File: src/rtl/fifo_lib_pkg.sv
// Shared types and constants for the FIFO read-side stream adapter.
package fifo_lib_pkg;

  typedef enum logic [1:0] {
    EMPTY = 2'd0,
    ONE   = 2'd1,
    TWO   = 2'd2
  } occ_state_t;

  localparam int RD_LATENCY = 1;
  localparam int BEAT_CNT_W = 32;

endpackage

File: src/rtl/fifo_skid_buf.sv
// Two-entry output buffer (out + skid) with its occupancy FSM.
// The state encoding doubles as the word count exported on occ.
module fifo_skid_buf
  import fifo_lib_pkg::*;
#(
  parameter int DATA_W = 256
) (
  input  logic              clk,
  input  logic              rst,
  input  logic              cap,
  input  logic [DATA_W-1:0] cap_data,
  input  logic              ready,
  output logic              valid,
  output logic [DATA_W-1:0] data,
  output logic [1:0]        occ
);

  occ_state_t        state_q, state_d;
  logic              valid_q, valid_d;
  logic [DATA_W-1:0] out_q, out_d;
  logic [DATA_W-1:0] skid_q, skid_d;
  logic              pop;

  assign pop   = valid_q & ready;
  assign valid = valid_q;
  assign data  = out_q;
  assign occ   = state_q;

  always_comb begin
    state_d = state_q;
    valid_d = valid_q;
    out_d   = out_q;
    skid_d  = skid_q;
    case (state_q)
      EMPTY: begin
        if (cap) begin
          state_d = ONE;
          valid_d = 1'b1;
          out_d   = cap_data;
        end
      end
      ONE: begin
        if (cap && !pop) begin
          state_d = TWO;
          skid_d  = cap_data;
        end else if (pop && !cap) begin
          state_d = EMPTY;
          valid_d = 1'b0;
        end else if (pop && cap) begin
          out_d = cap_data;
        end
      end
      TWO: begin
        // cap without pop cannot occur here: the credit check upstream blocks it
        if (pop) begin
          out_d = skid_q;
          if (cap) skid_d = cap_data;
          else     state_d = ONE;
        end
      end
      default: begin
        state_d = EMPTY;
        valid_d = 1'b0;
      end
    endcase
  end

  always_ff @(posedge clk or posedge rst) begin
    if (rst) begin
      state_q <= EMPTY;
      valid_q <= 1'b0;
      out_q   <= '0;
      skid_q  <= '0;
    end else begin
      state_q <= state_d;
      valid_q <= valid_d;
      out_q   <= out_d;
      skid_q  <= skid_d;
    end
  end

endmodule

File: src/rtl/fifo_rd_stream_adapter.sv
// FIFO read-side adapter: credit-gated read enable, one-cycle in-flight
// tracking and a two-entry registered stream output.
// Optional beat counter port enabled by FIFO_RD_ADAPTER_CNT_EN.
module fifo_rd_stream_adapter
  import fifo_lib_pkg::*;
#(
  parameter int DATA_W = 256
) (
  input  logic              clk_i,
  input  logic              rst_i,
  input  logic              fifo_empty_i,
  output logic              fifo_rd_en_o,
  input  logic [DATA_W-1:0] fifo_data_i,
  output logic              valid_o,
  input  logic              ready_i,
  output logic [DATA_W-1:0] data_o
`ifdef FIFO_RD_ADAPTER_CNT_EN
  ,
  output logic [BEAT_CNT_W-1:0] beat_cnt_o
`endif
);

  logic       inflight_q, inflight_d;
  logic [1:0] occ;
  logic [1:0] credits_used;
  logic [1:0] credits_after;
  logic       pop;

  assign pop = valid_o & ready_i;

  fifo_skid_buf #(.DATA_W(DATA_W)) u_skid (
    .clk      (clk_i),
    .rst      (rst_i),
    .cap      (inflight_q),
    .cap_data (fifo_data_i),
    .ready    (ready_i),
    .valid    (valid_o),
    .data     (data_o),
    .occ      (occ)
  );

  // A read is issued only if the word it returns will have a slot, counting
  // the slot freed by this cycle's pop; this keeps a zero-bubble restart.
  always_comb begin
    credits_used  = occ + {1'b0, inflight_q};
    credits_after = credits_used - {1'b0, pop};
    fifo_rd_en_o  = !rst_i && !fifo_empty_i && (credits_after < 2'd2);
    inflight_d    = fifo_rd_en_o;
  end

  always_ff @(posedge clk_i or posedge rst_i) begin
    if (rst_i) inflight_q <= 1'b0;
    else       inflight_q <= inflight_d;
  end

`ifdef FIFO_RD_ADAPTER_CNT_EN
  logic [BEAT_CNT_W-1:0] beat_cnt_q, beat_cnt_d;

  always_comb beat_cnt_d = beat_cnt_q + BEAT_CNT_W'(pop);

  always_ff @(posedge clk_i or posedge rst_i) begin
    if (rst_i) beat_cnt_q <= '0;
    else       beat_cnt_q <= beat_cnt_d;
  end

  assign beat_cnt_o = beat_cnt_q;
`endif

endmodule

File: config.mk
export PLATFORM = ihp-sg13g2
export DESIGN_NAME = fifo_rd_stream_adapter
export DESIGN_NICKNAME = d
export VERILOG_FILES = /design/src/rtl/fifo_lib_pkg.sv /design/src/rtl/fifo_skid_buf.sv /design/src/rtl/fifo_rd_stream_adapter.sv
export SDC_FILE = /design/constraint.sdc
export NUM_CORES = 1
export LEC_CHECK = 0
export ABC_AREA = 0
export CAP_MARGIN = 20
export CELL_PAD_IN_SITES_DETAIL_PLACEMENT = 2
export CELL_PAD_IN_SITES_GLOBAL_PLACEMENT = 2
export CORE_ASPECT_RATIO = 0.8
export CORE_UTILIZATION = 46
export CTS_CLUSTER_SIZE = 4
export DETAILED_ROUTE_END_ITERATION = 16
export DONT_BUFFER_PORTS = 1
export PLACE_DENSITY = 0.89
export RECOVER_POWER = 25
export SYNTH_ARGS = -nofsm -noshare
export SYNTH_HDL_FRONTEND = slang
export SYNTH_SLANG_ARGS = --single-unit
File: constraint.sdc
create_clock -name clk_i -period 15.1 [get_ports clk_i]
set_clock_uncertainty 0.15 [all_clocks]
set_input_delay 4.53 -clock clk_i [delete_from_list [all_inputs] [get_ports clk_i]]
set_output_delay 4.53 -clock clk_i [all_outputs]
set_load 0.005 [all_outputs]
; ---- After elaboration in Yosys (flattened, before gate mapping)
; Cells that the tools add are included.
[word_totals]
word_cells = 57
in_bits = 260
ff_bits = 516
output_inout_bits = 258
[op_classes]
eq_ne = 12
bitwise = 2
addsub = 2
mux = 19
order_cmp = 1
n_reduce_logical = 16
[ops]
columns = cell, n
row1 = two-way mux 256 bit, 7
row2 = one-hot mux 256 bit (3 select lines), 1
row3 = one-hot mux 256 bit (2 select lines), 1
row4 = AND reduction 4 bit, 3
row5 = two-way mux 2 bit, 5
row6 = "!= test 2 bit, second input constant", 5
row7 = "!= test 2 x 1 -> 1 bit, second input constant", 4
row8 = one-hot mux 2 bit (3 select lines), 1
row9 = AND reduction 6 bit, 1
row10 = logical AND 1 bit, 5
row11 = zero test 1 bit, 4
row12 = two-way mux 1 bit, 3
row13 = "!= test 3 x 1 -> 1 bit, second input constant", 1
row14 = one-hot mux 1 bit (3 select lines), 1
row15 = nonzero test 3 bit, 1
row16 = adder 2 x 1 -> 2 bit, 1
row17 = "== test 2 x 1 -> 1 bit, second input constant", 1
row18 = "== test 2 bit, second input constant", 1
row19 = zero test 2 bit, 1
row20 = "< comparator 2 bit, second input constant", 1
row21 = nonzero test 2 bit, 1
row22 = subtractor 2 x 1 -> 2 bit, 1
row23 = AND 1 bit, 1
row24 = NOT 1 bit, 1

; ---- Depth between registers and ports, before layout
; Gate-level depths: netlist (run 1).
[logic_depth]
depth_word = 6
ltp_mapped = 9
ltp_nobuf = 4

; ---- Modules after synthesis
; From an unflattened synthesis (run 1), not the netlist that was laid out.
[hier_totals]
cells_unflattened = 1411
area_unflattened_um2 = 41830.9
[by_module_without_submodules]
columns = module, n_inst, seq_area_each_um2, area_per_inst_um2, cells_per_inst
row1 = fifo_skid_buf, 1, 25229.2, 41693.0, 1401
row2 = fifo_rd_stream_adapter, 1, 49.0, 137.9, 10

; ---- Worst setup path after synthesis (run 1)
; No wires, ideal clock.
[synth_path]
kind = input-to-output
startpoint = input port ready_i
endpoint = output port fifo_rd_en_o
path_buffers = 1
t_required_ns = 10.420
setup_slack_ns = 5.475
t_arrival_ns = 4.945
cell_stages = 5
path_cell_list = nand2_1 -> buf_4 -> or3_1 -> a21oi_1 -> nand2b_1
[synth_via]
elab_chain_len = 4
[synth_lines]
columns = item, line_no
row1 = "start, declared", fifo_rd_stream_adapter.sv:15  ; input logic ready_i,
row2 = AND 1 bit, fifo_rd_stream_adapter.sv:29  ; assign pop = valid_o & ready_i;
row3 = subtractor 2 x 1 -> 2 bit, fifo_rd_stream_adapter.sv:46  ; credits_after = credits_used - {1'b0, pop};
row4 = < comparator 2 bit, fifo_rd_stream_adapter.sv:47  ; fifo_rd_en_o = !rst_i && !fifo_empty_i && (credits_after < 2'd2);
row5 = logical AND 1 bit, fifo_rd_stream_adapter.sv:47
row6 = "end, declared", fifo_rd_stream_adapter.sv:12  ; output logic fifo_rd_en_o,
; No other way between the ends.

; ---- Worst setup path after layout (run 1)
; Same ends and word-level chain as after synthesis.

==> run summary, run 1 <==
FMAX: 0.1032 GHz
Finish-stage setup viols: 0
Syn. warnings: 1
failing checks: fanout limit
Post-Route WL: 99,400 um
DR vias/cell: 7.787
Post-synth top cells: 769 x mux2_1, 516 x dfrbpq_1, 33 x buf_8
postcts setup bufs: 0
initial antenna violation count: 0
post-synth design cell area: 0.04170 mm^2
syn nets: 1,667
Layout Cell Area excl Fill: 0.04913 mm^2
Max transition margin: 82.58%
Clk pwr share: 36.9%
# diodes: 0
crit path launch type: primary input
Fillers: 4,309
Compound-Gate Fraction of Synth Area: 0.1740%
simple-gate area share of the yosys netlist: 0.4090%
Root Driver: buf_16
wl on Metal2: 59,470 um
row cnt: 70
Worst Hold Class: reg2reg
Die Width: 371.6 um
final slew viol count: 0
number of I/O pins: 518
switching part of the total: 20.53%
Buffers on Ports: 0
Clock Sinks: 516
CTS tree: done
main combinational cell family by area after synthesis: multiplexers
DP Worst Slack: 5.427 ns
Synth Register Bits: 516
PostCTS Resize Cnt: 0
Layout area overhead: 17.80%
post-synthesis mux area share: 33.46%
Worst VDD drop: 1.759 mV
CTS Buf Count: 178
Critical Path RT: 10.42 ns
setup ws final: 5.407 ns
clock-pin slew on the worst setup and hold paths: 0.02 ns
length of routed Metal3 wiring: 38,080 um
largest net degree at the start of global routing: 17
Final Hold Fails: 0
DIE AREA: 0.1131 mm^2
Routed WL per cell: 58.37 um
multi-input logic area: 0.01420 mm^2
switching pwr: 1.302 mW
die height: 304.3 um
first-pass GRT wire length: 142,200 um
Total GRT Usage: 11.24%
Syn Area/Cell: 29.64 um^2
Comb power frac: 13.2%
max-fanout violation count: 1
post-synth top area cell: dfrbpq_1
Crit Path Class: in2out
clock tree buffer depth: 4
TAP cells: 0
Worst-Skew Late Latency: 0.39 ns
CP endpoint kind: output port
number of global-route vias before repair: 14,680
Yosys cell types: 19
hpwl dp: 65,750 um
Pre-Repair DR Iteration Count: 4
Iter 0 DRT Violations: 749
unrepaired setup endpoints after global routing: false
Worst Path Max Fanout: 3
DP Area: 0.04101 mm^2
Hold Slack: 0.1670 ns
Routed Metal4 length: 1826 um
TNS Setup: 0 ns
Core Area: 0.08891 mm^2
PwrDens: 129.1 mW/mm^2
Tightest Pin Transition: 0.4368 ns
Internal Power: 5.036 mW
drc violations: 0
gpl congestion: 0.5289
Min Clock Period, post-route: 9.693 ns
CTS Hold Bufs: 0
register area: 0.02528 mm^2
Crit path arrival time: 5.01 ns
sequential share of power: 50.0%
layout cell share with drive strength beyond 1: 10.57%
top_reg_cell synth: dfrbpq_1
Final Cycle Share: 64.19%
status: complete, but fails checks
share of the synthesized area in the top cell type: 60.61%
# nets final: 1,964
Initial Util: 46.91%
most common cell in the netlist: mux2_1
Vias: 13,260
Post-Syn Instances: 1,407
Leak: 3001 nW
H-tree Lvls: 5
xor/xnor share of the synthesized area: 0%
Synth area leaders: dfrbpq_1 61%, mux2_1 33%, buf_16 2.5%
aggregate global routing overflow: 0
number of max-cap violations: 0
Post-DRT Antenna Nets: 0
Seq/Total Area, Yosys: 60.61%
## cell usage in the layout, fill, tap and decap left out, drive strengths merged
| cell | count |
|---|---|
| nand2 | 4 |
| nand3 | 2 |
| nand2b | 3 |
| nor2 | 4 |
| dfrbpq | 516 |
| o21ai | 6 |
| nor3 | 1 |
| mux2 | 769 |
| nor2b | 2 |
| nand4 | 1 |
| and3 | 1 |
| a21oi | 2 |
| buf | 388 |
| or3 | 1 |
| inv | 3 |
## routing by layer
layer / GRT usage, % / up-vias / share of wire (%)
Metal3: 15.45 / 209 / 38
Metal4: 0.2108 / 2 / 1.8
Metal1: - / 6132 / -
Metal2: 30.78 / 6919 / 60
Metal5: 0 / - / 0.021
## power groups by stage
| stage | clock, mW | sequential, mW | combinational (mW) |
|---|---|---|---|
| after global placement | 0 | 3.13 | 0.745 |
| after detailed placement | 0 | 3.15 | 0.787 |
| after CTS | 2.34 | 3.18 | 0.837 |
| after global routing | 2.41 | 3.23 | 0.899 |
| after floorplan | 0 | 3.03 | 0.750 |
| final | 2.34 | 3.17 | 0.834 |
## flip-flops by register name, summed over array words and instances (netlist names)
register / count
inflight_q: 1
u_skid.data: 256
u_skid.occ: 2
u_skid.skid_q: 256
u_skid.valid: 1
## through the flow
stage	total power, mW	instances	utilization, %
6_report	6.341	1703	55.26
3_5_place_dp	3.937	1524	46.12
3_3_place_gp	3.873	1524	46.12
5_1_grt	6.536	1703	55.26
4_1_cts	6.356	1703	55.26
2_1_floorplan	3.785	1407	-
## cell type report
type / instances / area share, %
Inverter: 3 / 0.03324
Timing Repair Buffer: 209 / 3.088
Multi-Input combinational cell: 796 / 28.90
Sequential cell: 516 / 51.46
Clock buffer: 179 / 16.53
## final timing paths
| path | start | to | slack (ns) | cells past startpoint |
|---|---|---|---|---|
| setup / recovery | ready_i | fifo_rd_en_o | 5.41 | 4 |
| hold / removal | u_skid.skid_q[30] | u_skid.skid_q[30] | 0.17 | 1 |
| setup reg to reg | u_skid.valid | u_skid.skid_q[143] | 11.87 | 11 |
| hold reg to reg | u_skid.skid_q[30] | u_skid.skid_q[30] | 0.17 | 1 |
| max in group asynchronous | rst_i | u_skid.data[161] | 8.75 | 8 |
| min in group asynchronous | rst_i | u_skid.skid_q[37] | 4.38 | 1 |
## worst max-delay path, cell delays in order
cell      delay (ns)
nand2_1         0.08
or3_1           0.17
nand4_1         0.06
nand2b_1        0.17
## kinds of logic after synthesis
family,after synthesis
compound gates,8
buf+inv,95
flops,516
mux,769
simple gates,19
Power figures use the tool's default switching activity.
==> run 2, diff against run 1 <==
clock period = 9.69 ns   (was 15.1 ns; I/O delays follow)
==> run 2 against run 1 <==
The run still ends with fanout limit unresolved. Setup slack got worse by 2.2 ns. Non-clock buffer count decreased by 4. Total power up 56%. Largest power group unchanged. Critical endpoint unchanged.
==> run summary, run 2 (synthesis gave the netlist of run 1 again) <==
status: complete, but fails checks (unchanged)
failing checks: fanout limit (unchanged)
Die Width: 371.6 um (unchanged)
FMAX: 0.1552 GHz
Worst Hold Class: reg2reg (unchanged)
Worst Path Max Fanout: 3 (unchanged)
gpl congestion: 0.5212 (was 0.5289)
Max stage delay cell, worst path: nand4_1 (was or3_1)
Worst VDD drop: 2.490 mV (was 1.759 mV)
Critical Path RT: 6.63 ns (was 10.42 ns)
Final Cycle Share: 66.51%
CTS tree: done (unchanged)
clock-pin slew on the worst setup and hold paths: 0.02 ns (about the same)
drc violations: 0 (unchanged)
Min Clock Period, post-route: 6.445 ns
Buffers on Ports: 0 (unchanged)
switching pwr: 2.011 mW (was 1.302 mW)
initial antenna violation count: 0 (unchanged)
Fillers: 4,317 (was 4,309)
number of max-cap violations: 0 (unchanged)
Post-Route WL: 98,530 um (was 99,400 um)
Clk pwr share: 36.9% (about the same)
leading cell type in the layout, fill and taps excluded: mux2_1 (unchanged)
PostCTS Resize Cnt: 0 (unchanged)
Post-DRT Antenna Nets: 0 (unchanged)
TNS Setup: 0 ns (unchanged)
Placed Cells incl. Taps: 1,520 (was 1,524)
clock tree buffer depth: 4 (unchanged)
Hold Slack: 0.1628 ns (was 0.1670 ns)
Routed WL per cell: 57.99 um (was 58.37 um)
aggregate global routing overflow: 0 (unchanged)
Iter 0 DRT Violations: 728 (was 749)
Comb power frac: 13.2% (about the same)
crit path launch type: primary input (unchanged)
most frequent cells in the layout: 769 x mux2_1, 516 x dfrbpq_1, 205 x buf_1 (was 769 x mux2_1, 516 x dfrbpq_1, 209 x buf_1)
postcts setup bufs: 0 (unchanged)
CTS Hold Bufs: 0 (unchanged)
H-tree Lvls: 5 (unchanged)
Worst-Skew Late Latency: 0.38 ns (was 0.39 ns)
CTS Buf Count: 178 (unchanged)
Max stage delay on crit path: 0.13 ns (was 0.17 ns)
Crit Path Class: in2out (unchanged)
# nets final: 1,960 (was 1,964)
row cnt: 70 (unchanged)
Initial Util: 46.91% (unchanged)
Tightest Pin Transition: 0.4383 ns (was 0.4368 ns)
largest net degree at the start of global routing: 17 (unchanged)
TAP cells: 0 (unchanged)
sequential share of power: 50.0% (about the same)
max-fanout violation count: 1 (unchanged)
Final Hold Fails: 0 (unchanged)
Crit path arrival time: 3.39 ns (was 5.01 ns)
Vias: 13,160 (was 13,260)
Finished Layout Cells: 1,699 (was 1,703)
# diodes: 0 (unchanged)
Layout area overhead: 17.73% (was 17.80%)
PwrDens: 200.9 mW/mm^2 (was 129.1 mW/mm^2)
unrepaired setup endpoints after global routing: false (unchanged)
switching part of the total: 20.40% (was 20.53%)
DIE AREA: 0.1131 mm^2 (unchanged)
Finish-stage setup viols: 0 (unchanged)
Cell Chain, Critical Path: nand2_1, nand3_1, nand4_1, nand2b_1 (was nand2_1, or3_1, nand4_1, nand2b_1)
final slew viol count: 0 (unchanged)
Pre-Repair DR Iteration Count: 5 (was 4)
die height: 304.3 um (unchanged)
layout cell share with drive strength beyond 1: 10.59% (was 10.57%)
CP endpoint kind: output port (unchanged)
number of global-route vias before repair: 14,660 (was 14,680)
Leak: 3000 nW (was 3001 nW)
DR vias/cell: 7.744 (was 7.787)
number of I/O pins: 518 (unchanged)
Clock Sinks: 516 (unchanged)
first-pass GRT wire length: 140,800 um (was 142,200 um)
Core Area: 0.08891 mm^2 (unchanged)
Root Driver: buf_16 (unchanged)
hpwl dp: 66,980 um (was 65,750 um)
Total GRT Usage: 11.11% (was 11.24%)
Internal Power: 7.847 mW (was 5.036 mW)
Max transition margin: 82.52% (was 82.58%)
==> run 2: cell types whose count changed in the layout (fill, tap and decap cells not counted) <==
cell,previous run,this run
buf_1,209,205
==> run 2: area by class of cell <==
cell class | instances | area (um^2) | area share, %
flip-flops and latches | 516 | 25280 | 51.49
inverters | 3 | 16.33 | 0.03326
clock buffers | 179 | 8119 | 16.54
repair buffers | 205 | 1488 | 3.030
multi-input cells | 796 | 14200 | 28.91
==> run 2: worst paths after layout <==
path	start	to	slack [ns]	depth (start not counted)
setup / recovery	ready_i	fifo_rd_en_o	3.25	4
hold / removal	u_skid.skid_q[54]	u_skid.skid_q[54]	0.16	1
setup reg to reg	u_skid.valid	u_skid.data[125]	6.75	10
hold reg to reg	u_skid.skid_q[54]	u_skid.skid_q[54]	0.16	1
max in group asynchronous	rst_i	u_skid.data[148]	4.59	9
min in group asynchronous	rst_i	u_skid.skid_q[75]	2.68	1
==> run 2: critical path: cells and delay by family <==
kind | cells | cell delay (ns)
and+or+nand+nor | 4 | 0.48
==> run 2: metrics by stage <==
step	util [%]	cell area (um^2)	total power [mW]	worst slack (ns)
after floorplan	-	41710	5.835	2.067
after global placement	46.09	40980	6.040	3.259
after detailed placement	46.09	40980	6.144	3.257
after CTS	55.23	49100	9.894	3.233
after global routing	55.22	49100	10.17	3.180
final	55.22	49100	9.861	3.245
==> run 2: power by group through the flow <==
stage / clock network [mW] / registers [mW] / logic (mW)
floorplan: 0 / 4.67 / 1.17
detailed placement: 0 / 4.91 / 1.23
global placement: 0 / 4.88 / 1.16
CTS: 3.64 / 4.95 / 1.30
finish: 3.64 / 4.93 / 1.30
global route: 3.75 / 5.02 / 1.40
==> run 2: metal layers <==
layer	GRT usage [%]	wire length, um	vias to the layer above
Metal5	0	4	-
Metal3	15.17	37490	154
Metal2	30.45	59510	6895
Metal1	-	-	6106
Metal4	0.2810	1523	2
==> run 3, diff against run 2 <==
CORE_UTILIZATION = 42   (was 46)
PLACE_DENSITY = 0.85   (was 0.89)
clock period = 5.8 ns   (was 9.69 ns; I/O delays follow)
==> run 3 against run 2 <==
The flow still finishes with violations (fanout limit). Largest power group unchanged. Register-to-register slack worse by 4.2 ns. Core utilization down 5.3 points. Cell area up 0.15%. Cell count up 0.47%. Die area up 8.5%. Flip-flop and latch count unchanged. Sequential share of layout area down 0.078 points. Highest routed layer unchanged.
==> run summary, run 3 (synthesis gave the netlist of run 1 again) <==
Crit Path Class: in2out (unchanged)
Post-Route WL: 96,020 um (was 98,530 um)
leading cell type in the layout, fill and taps excluded: mux2_1 (unchanged)
Layout Cell Area excl Fill: 0.04917 mm^2 (was 0.04910 mm^2)
register area: 0.02528 mm^2 (unchanged)
Max transition margin: 77.51% (was 82.52%)
CP endpoint kind: output port (unchanged)
first-pass GRT wire length: 137,100 um (was 140,800 um)
Initial Util: 42.37% (was 46.91%)
# diodes: 0 (unchanged)
PostCTS Resize Cnt: 0 (unchanged)
Iter 0 DRT Violations: 602 (was 728)
Max stage delay on crit path: 0.17 ns (was 0.13 ns)
CTS tree: done (unchanged)
aggregate global routing overflow: 0 (unchanged)
Die Width: 387.3 um (was 371.6 um)
most frequent cells in the layout: 769 x mux2_1, 516 x dfrbpq_1, 204 x buf_1 (was 769 x mux2_1, 516 x dfrbpq_1, 205 x buf_1)
TAP cells: 0 (unchanged)
Tightest Pin Transition: 0.5639 ns (was 0.4383 ns)
Worst Hold Class: reg2reg (unchanged)
TNS Setup: 0 ns (unchanged)
Pre-Repair DR Iteration Count: 4 (was 5)
initial antenna violation count: 0 (unchanged)
status: complete, but fails checks (unchanged)
Min Clock Period, post-route: 4.069 ns
Leak: 3584 nW (was 3000 nW)
DR vias/cell: 7.713 (was 7.744)
r2r setup slk: 2.58 ns (was 6.75 ns)
Routed WL per cell: 56.25 um (was 57.99 um)
H-tree Lvls: 5 (unchanged)
kind of cell adding the most delay to the critical path: simple AND/OR/NAND/NOR gates (unchanged)
Clock Sinks: 516 (unchanged)
hold path depth: 1 (unchanged)
Final Cycle Share: 70.15%
Reg2Reg Depth: 11 (was 10)
FMAX: 0.2458 GHz
number of I/O pins: 518 (unchanged)
Cell Chain, Critical Path: nand2_1, or3_1, a21oi_1, nand2b_1 (was nand2_1, nand3_1, nand4_1, nand2b_1)
setup ws final: 1.731 ns (was 3.245 ns)
Worst VDD drop: 4.900 mV (was 2.490 mV)
layout cell share with drive strength beyond 1: 11.07% (was 10.59%)
Core Area: 0.09842 mm^2 (was 0.08891 mm^2)
Critical Path RT: 3.91 ns (was 6.63 ns)
multi-input logic area: 0.01420 mm^2 (unchanged)
Finish-stage setup viols: 0 (unchanged)
failing checks: fanout limit (unchanged)
Vias: 13,170 (was 13,160)
Final Hold Fails: 0 (unchanged)
drc violations: 0 (unchanged)
hpwl dp: 67,930 um (was 66,980 um)
DP Area: 0.04106 mm^2 (was 0.04098 mm^2)
clock-pin slew on the worst setup and hold paths: 0.02 ns (about the same)
postcts setup bufs: 0 (unchanged)
number of max-cap violations: 0 (unchanged)
final slew viol count: 0 (unchanged)
DIE AREA: 0.1227 mm^2 (was 0.1131 mm^2)
crit path launch type: primary input (unchanged)
reg2reg end: u_skid.data[138] (was u_skid.data[125])
Crit path arrival time: 2.18 ns (was 3.39 ns)
Post-DRT Antenna Nets: 0 (unchanged)
Worst-Skew Late Latency: 0.39 ns (was 0.38 ns)
PwrDens: 333.5 mW/mm^2 (was 200.9 mW/mm^2)
WP buf/inv: 0 (unchanged)
hold endpoint: u_skid.skid_q[158] (was u_skid.skid_q[54])
die height: 316.8 um (was 304.3 um)
gpl congestion: 0.5066 (was 0.5212)
Layout area overhead: 17.91% (was 17.73%)
largest net degree at the start of global routing: 17 (unchanged)
DP Worst Slack: 1.655 ns (was 3.257 ns)
CTS Buf Count: 178 (unchanged)
Buffers on Ports: 0 (unchanged)
clock tree buffer depth: 4 (unchanged)
Root Driver: buf_16 (unchanged)
power consumption: 16.40 mW (was 9.861 mW)
# nets final: 1,968 (was 1,960)
max-fanout violation count: 1 (unchanged)
Total GRT Usage: 9.972% (was 11.11%)
unrepaired setup endpoints after global routing: false (unchanged)
number of global-route vias before repair: 14,630 (was 14,660)
row cnt: 74 (was 70)
Worst Path Max Fanout: 3 (unchanged)
Worst Hold Launch: u_skid.skid_q[158] (was u_skid.skid_q[54])
Max stage delay cell, worst path: or3_1 (was nand4_1)
Fillers: 5,090 (was 4,317)
CTS Hold Bufs: 0 (unchanged)
worst r2r src: u_skid.occ[0] (was u_skid.valid)
[run 3: cell type report]
class,instances,area share [%]
clock buffer,179,16.51
inverter,3,0.03321
multi-input combinational,796,28.87
sequential,516,51.41
timing repair buffer,213,3.177
[run 3: worst reg2reg max path, delay by kind of cell, from the launching register on]
kind / cells / stage delay, ns
and+or+nand+nor: 1 / 0.23
DFF: 1 / 0.28
muxes: 2 / 0.35
buffers and inverters: 8 / 2.10
[run 3: through the flow]
stage | utilization (%) | hold slack (ns) | std cells
4_1_cts | 49.97 | 0.1676 | 1707
6_report | 49.96 | 0.1661 | 1707
5_1_grt | 49.96 | 0.1702 | 1707
3_5_place_dp | 41.72 | 0.1593 | 1528
3_3_place_gp | 41.72 | 0.1581 | 1528
2_1_floorplan | - | 0.1488 | 1407
[run 3: how the worst max path moves through the flow]
| stage | startpoint | to | slack [ns] | cells past startpoint |
|---|---|---|---|---|
| 6_report | ready_i | fifo_rd_en_o | 1.73 | 4 |
| 5_1_grt | ready_i | fifo_rd_en_o | 1.68 | 4 |
| 4_1_cts | ready_i | fifo_rd_en_o | 1.72 | 4 |
| 3_5_place_dp | ready_i | u_skid.data[232] | 1.66 | 9 |
| 3_3_place_gp | ready_i | fifo_rd_en_o | 1.73 | 4 |
| 2_1_floorplan | rst_i | inflight_q | 1.49 | 1 |
[run 3: routing by layer]
metal | vias up | track usage, % | wire (um)
Metal5 | - | 0.07530 | 196
Metal4 | 8 | 0.5917 | 2402
Metal3 | 198 | 13.94 | 37000
Metal2 | 6814 | 26.42 | 56430
Metal1 | 6146 | - | -
[run 3: where the power goes]
| group | total, mW | switching [mW] | internal (mW) |
|---|---|---|---|
| clock | 6.05 | 1.57 | 4.47 |
| sequential | 8.21 | 0.957 | 7.26 |
| combinational | 2.14 | 0.752 | 1.39 |
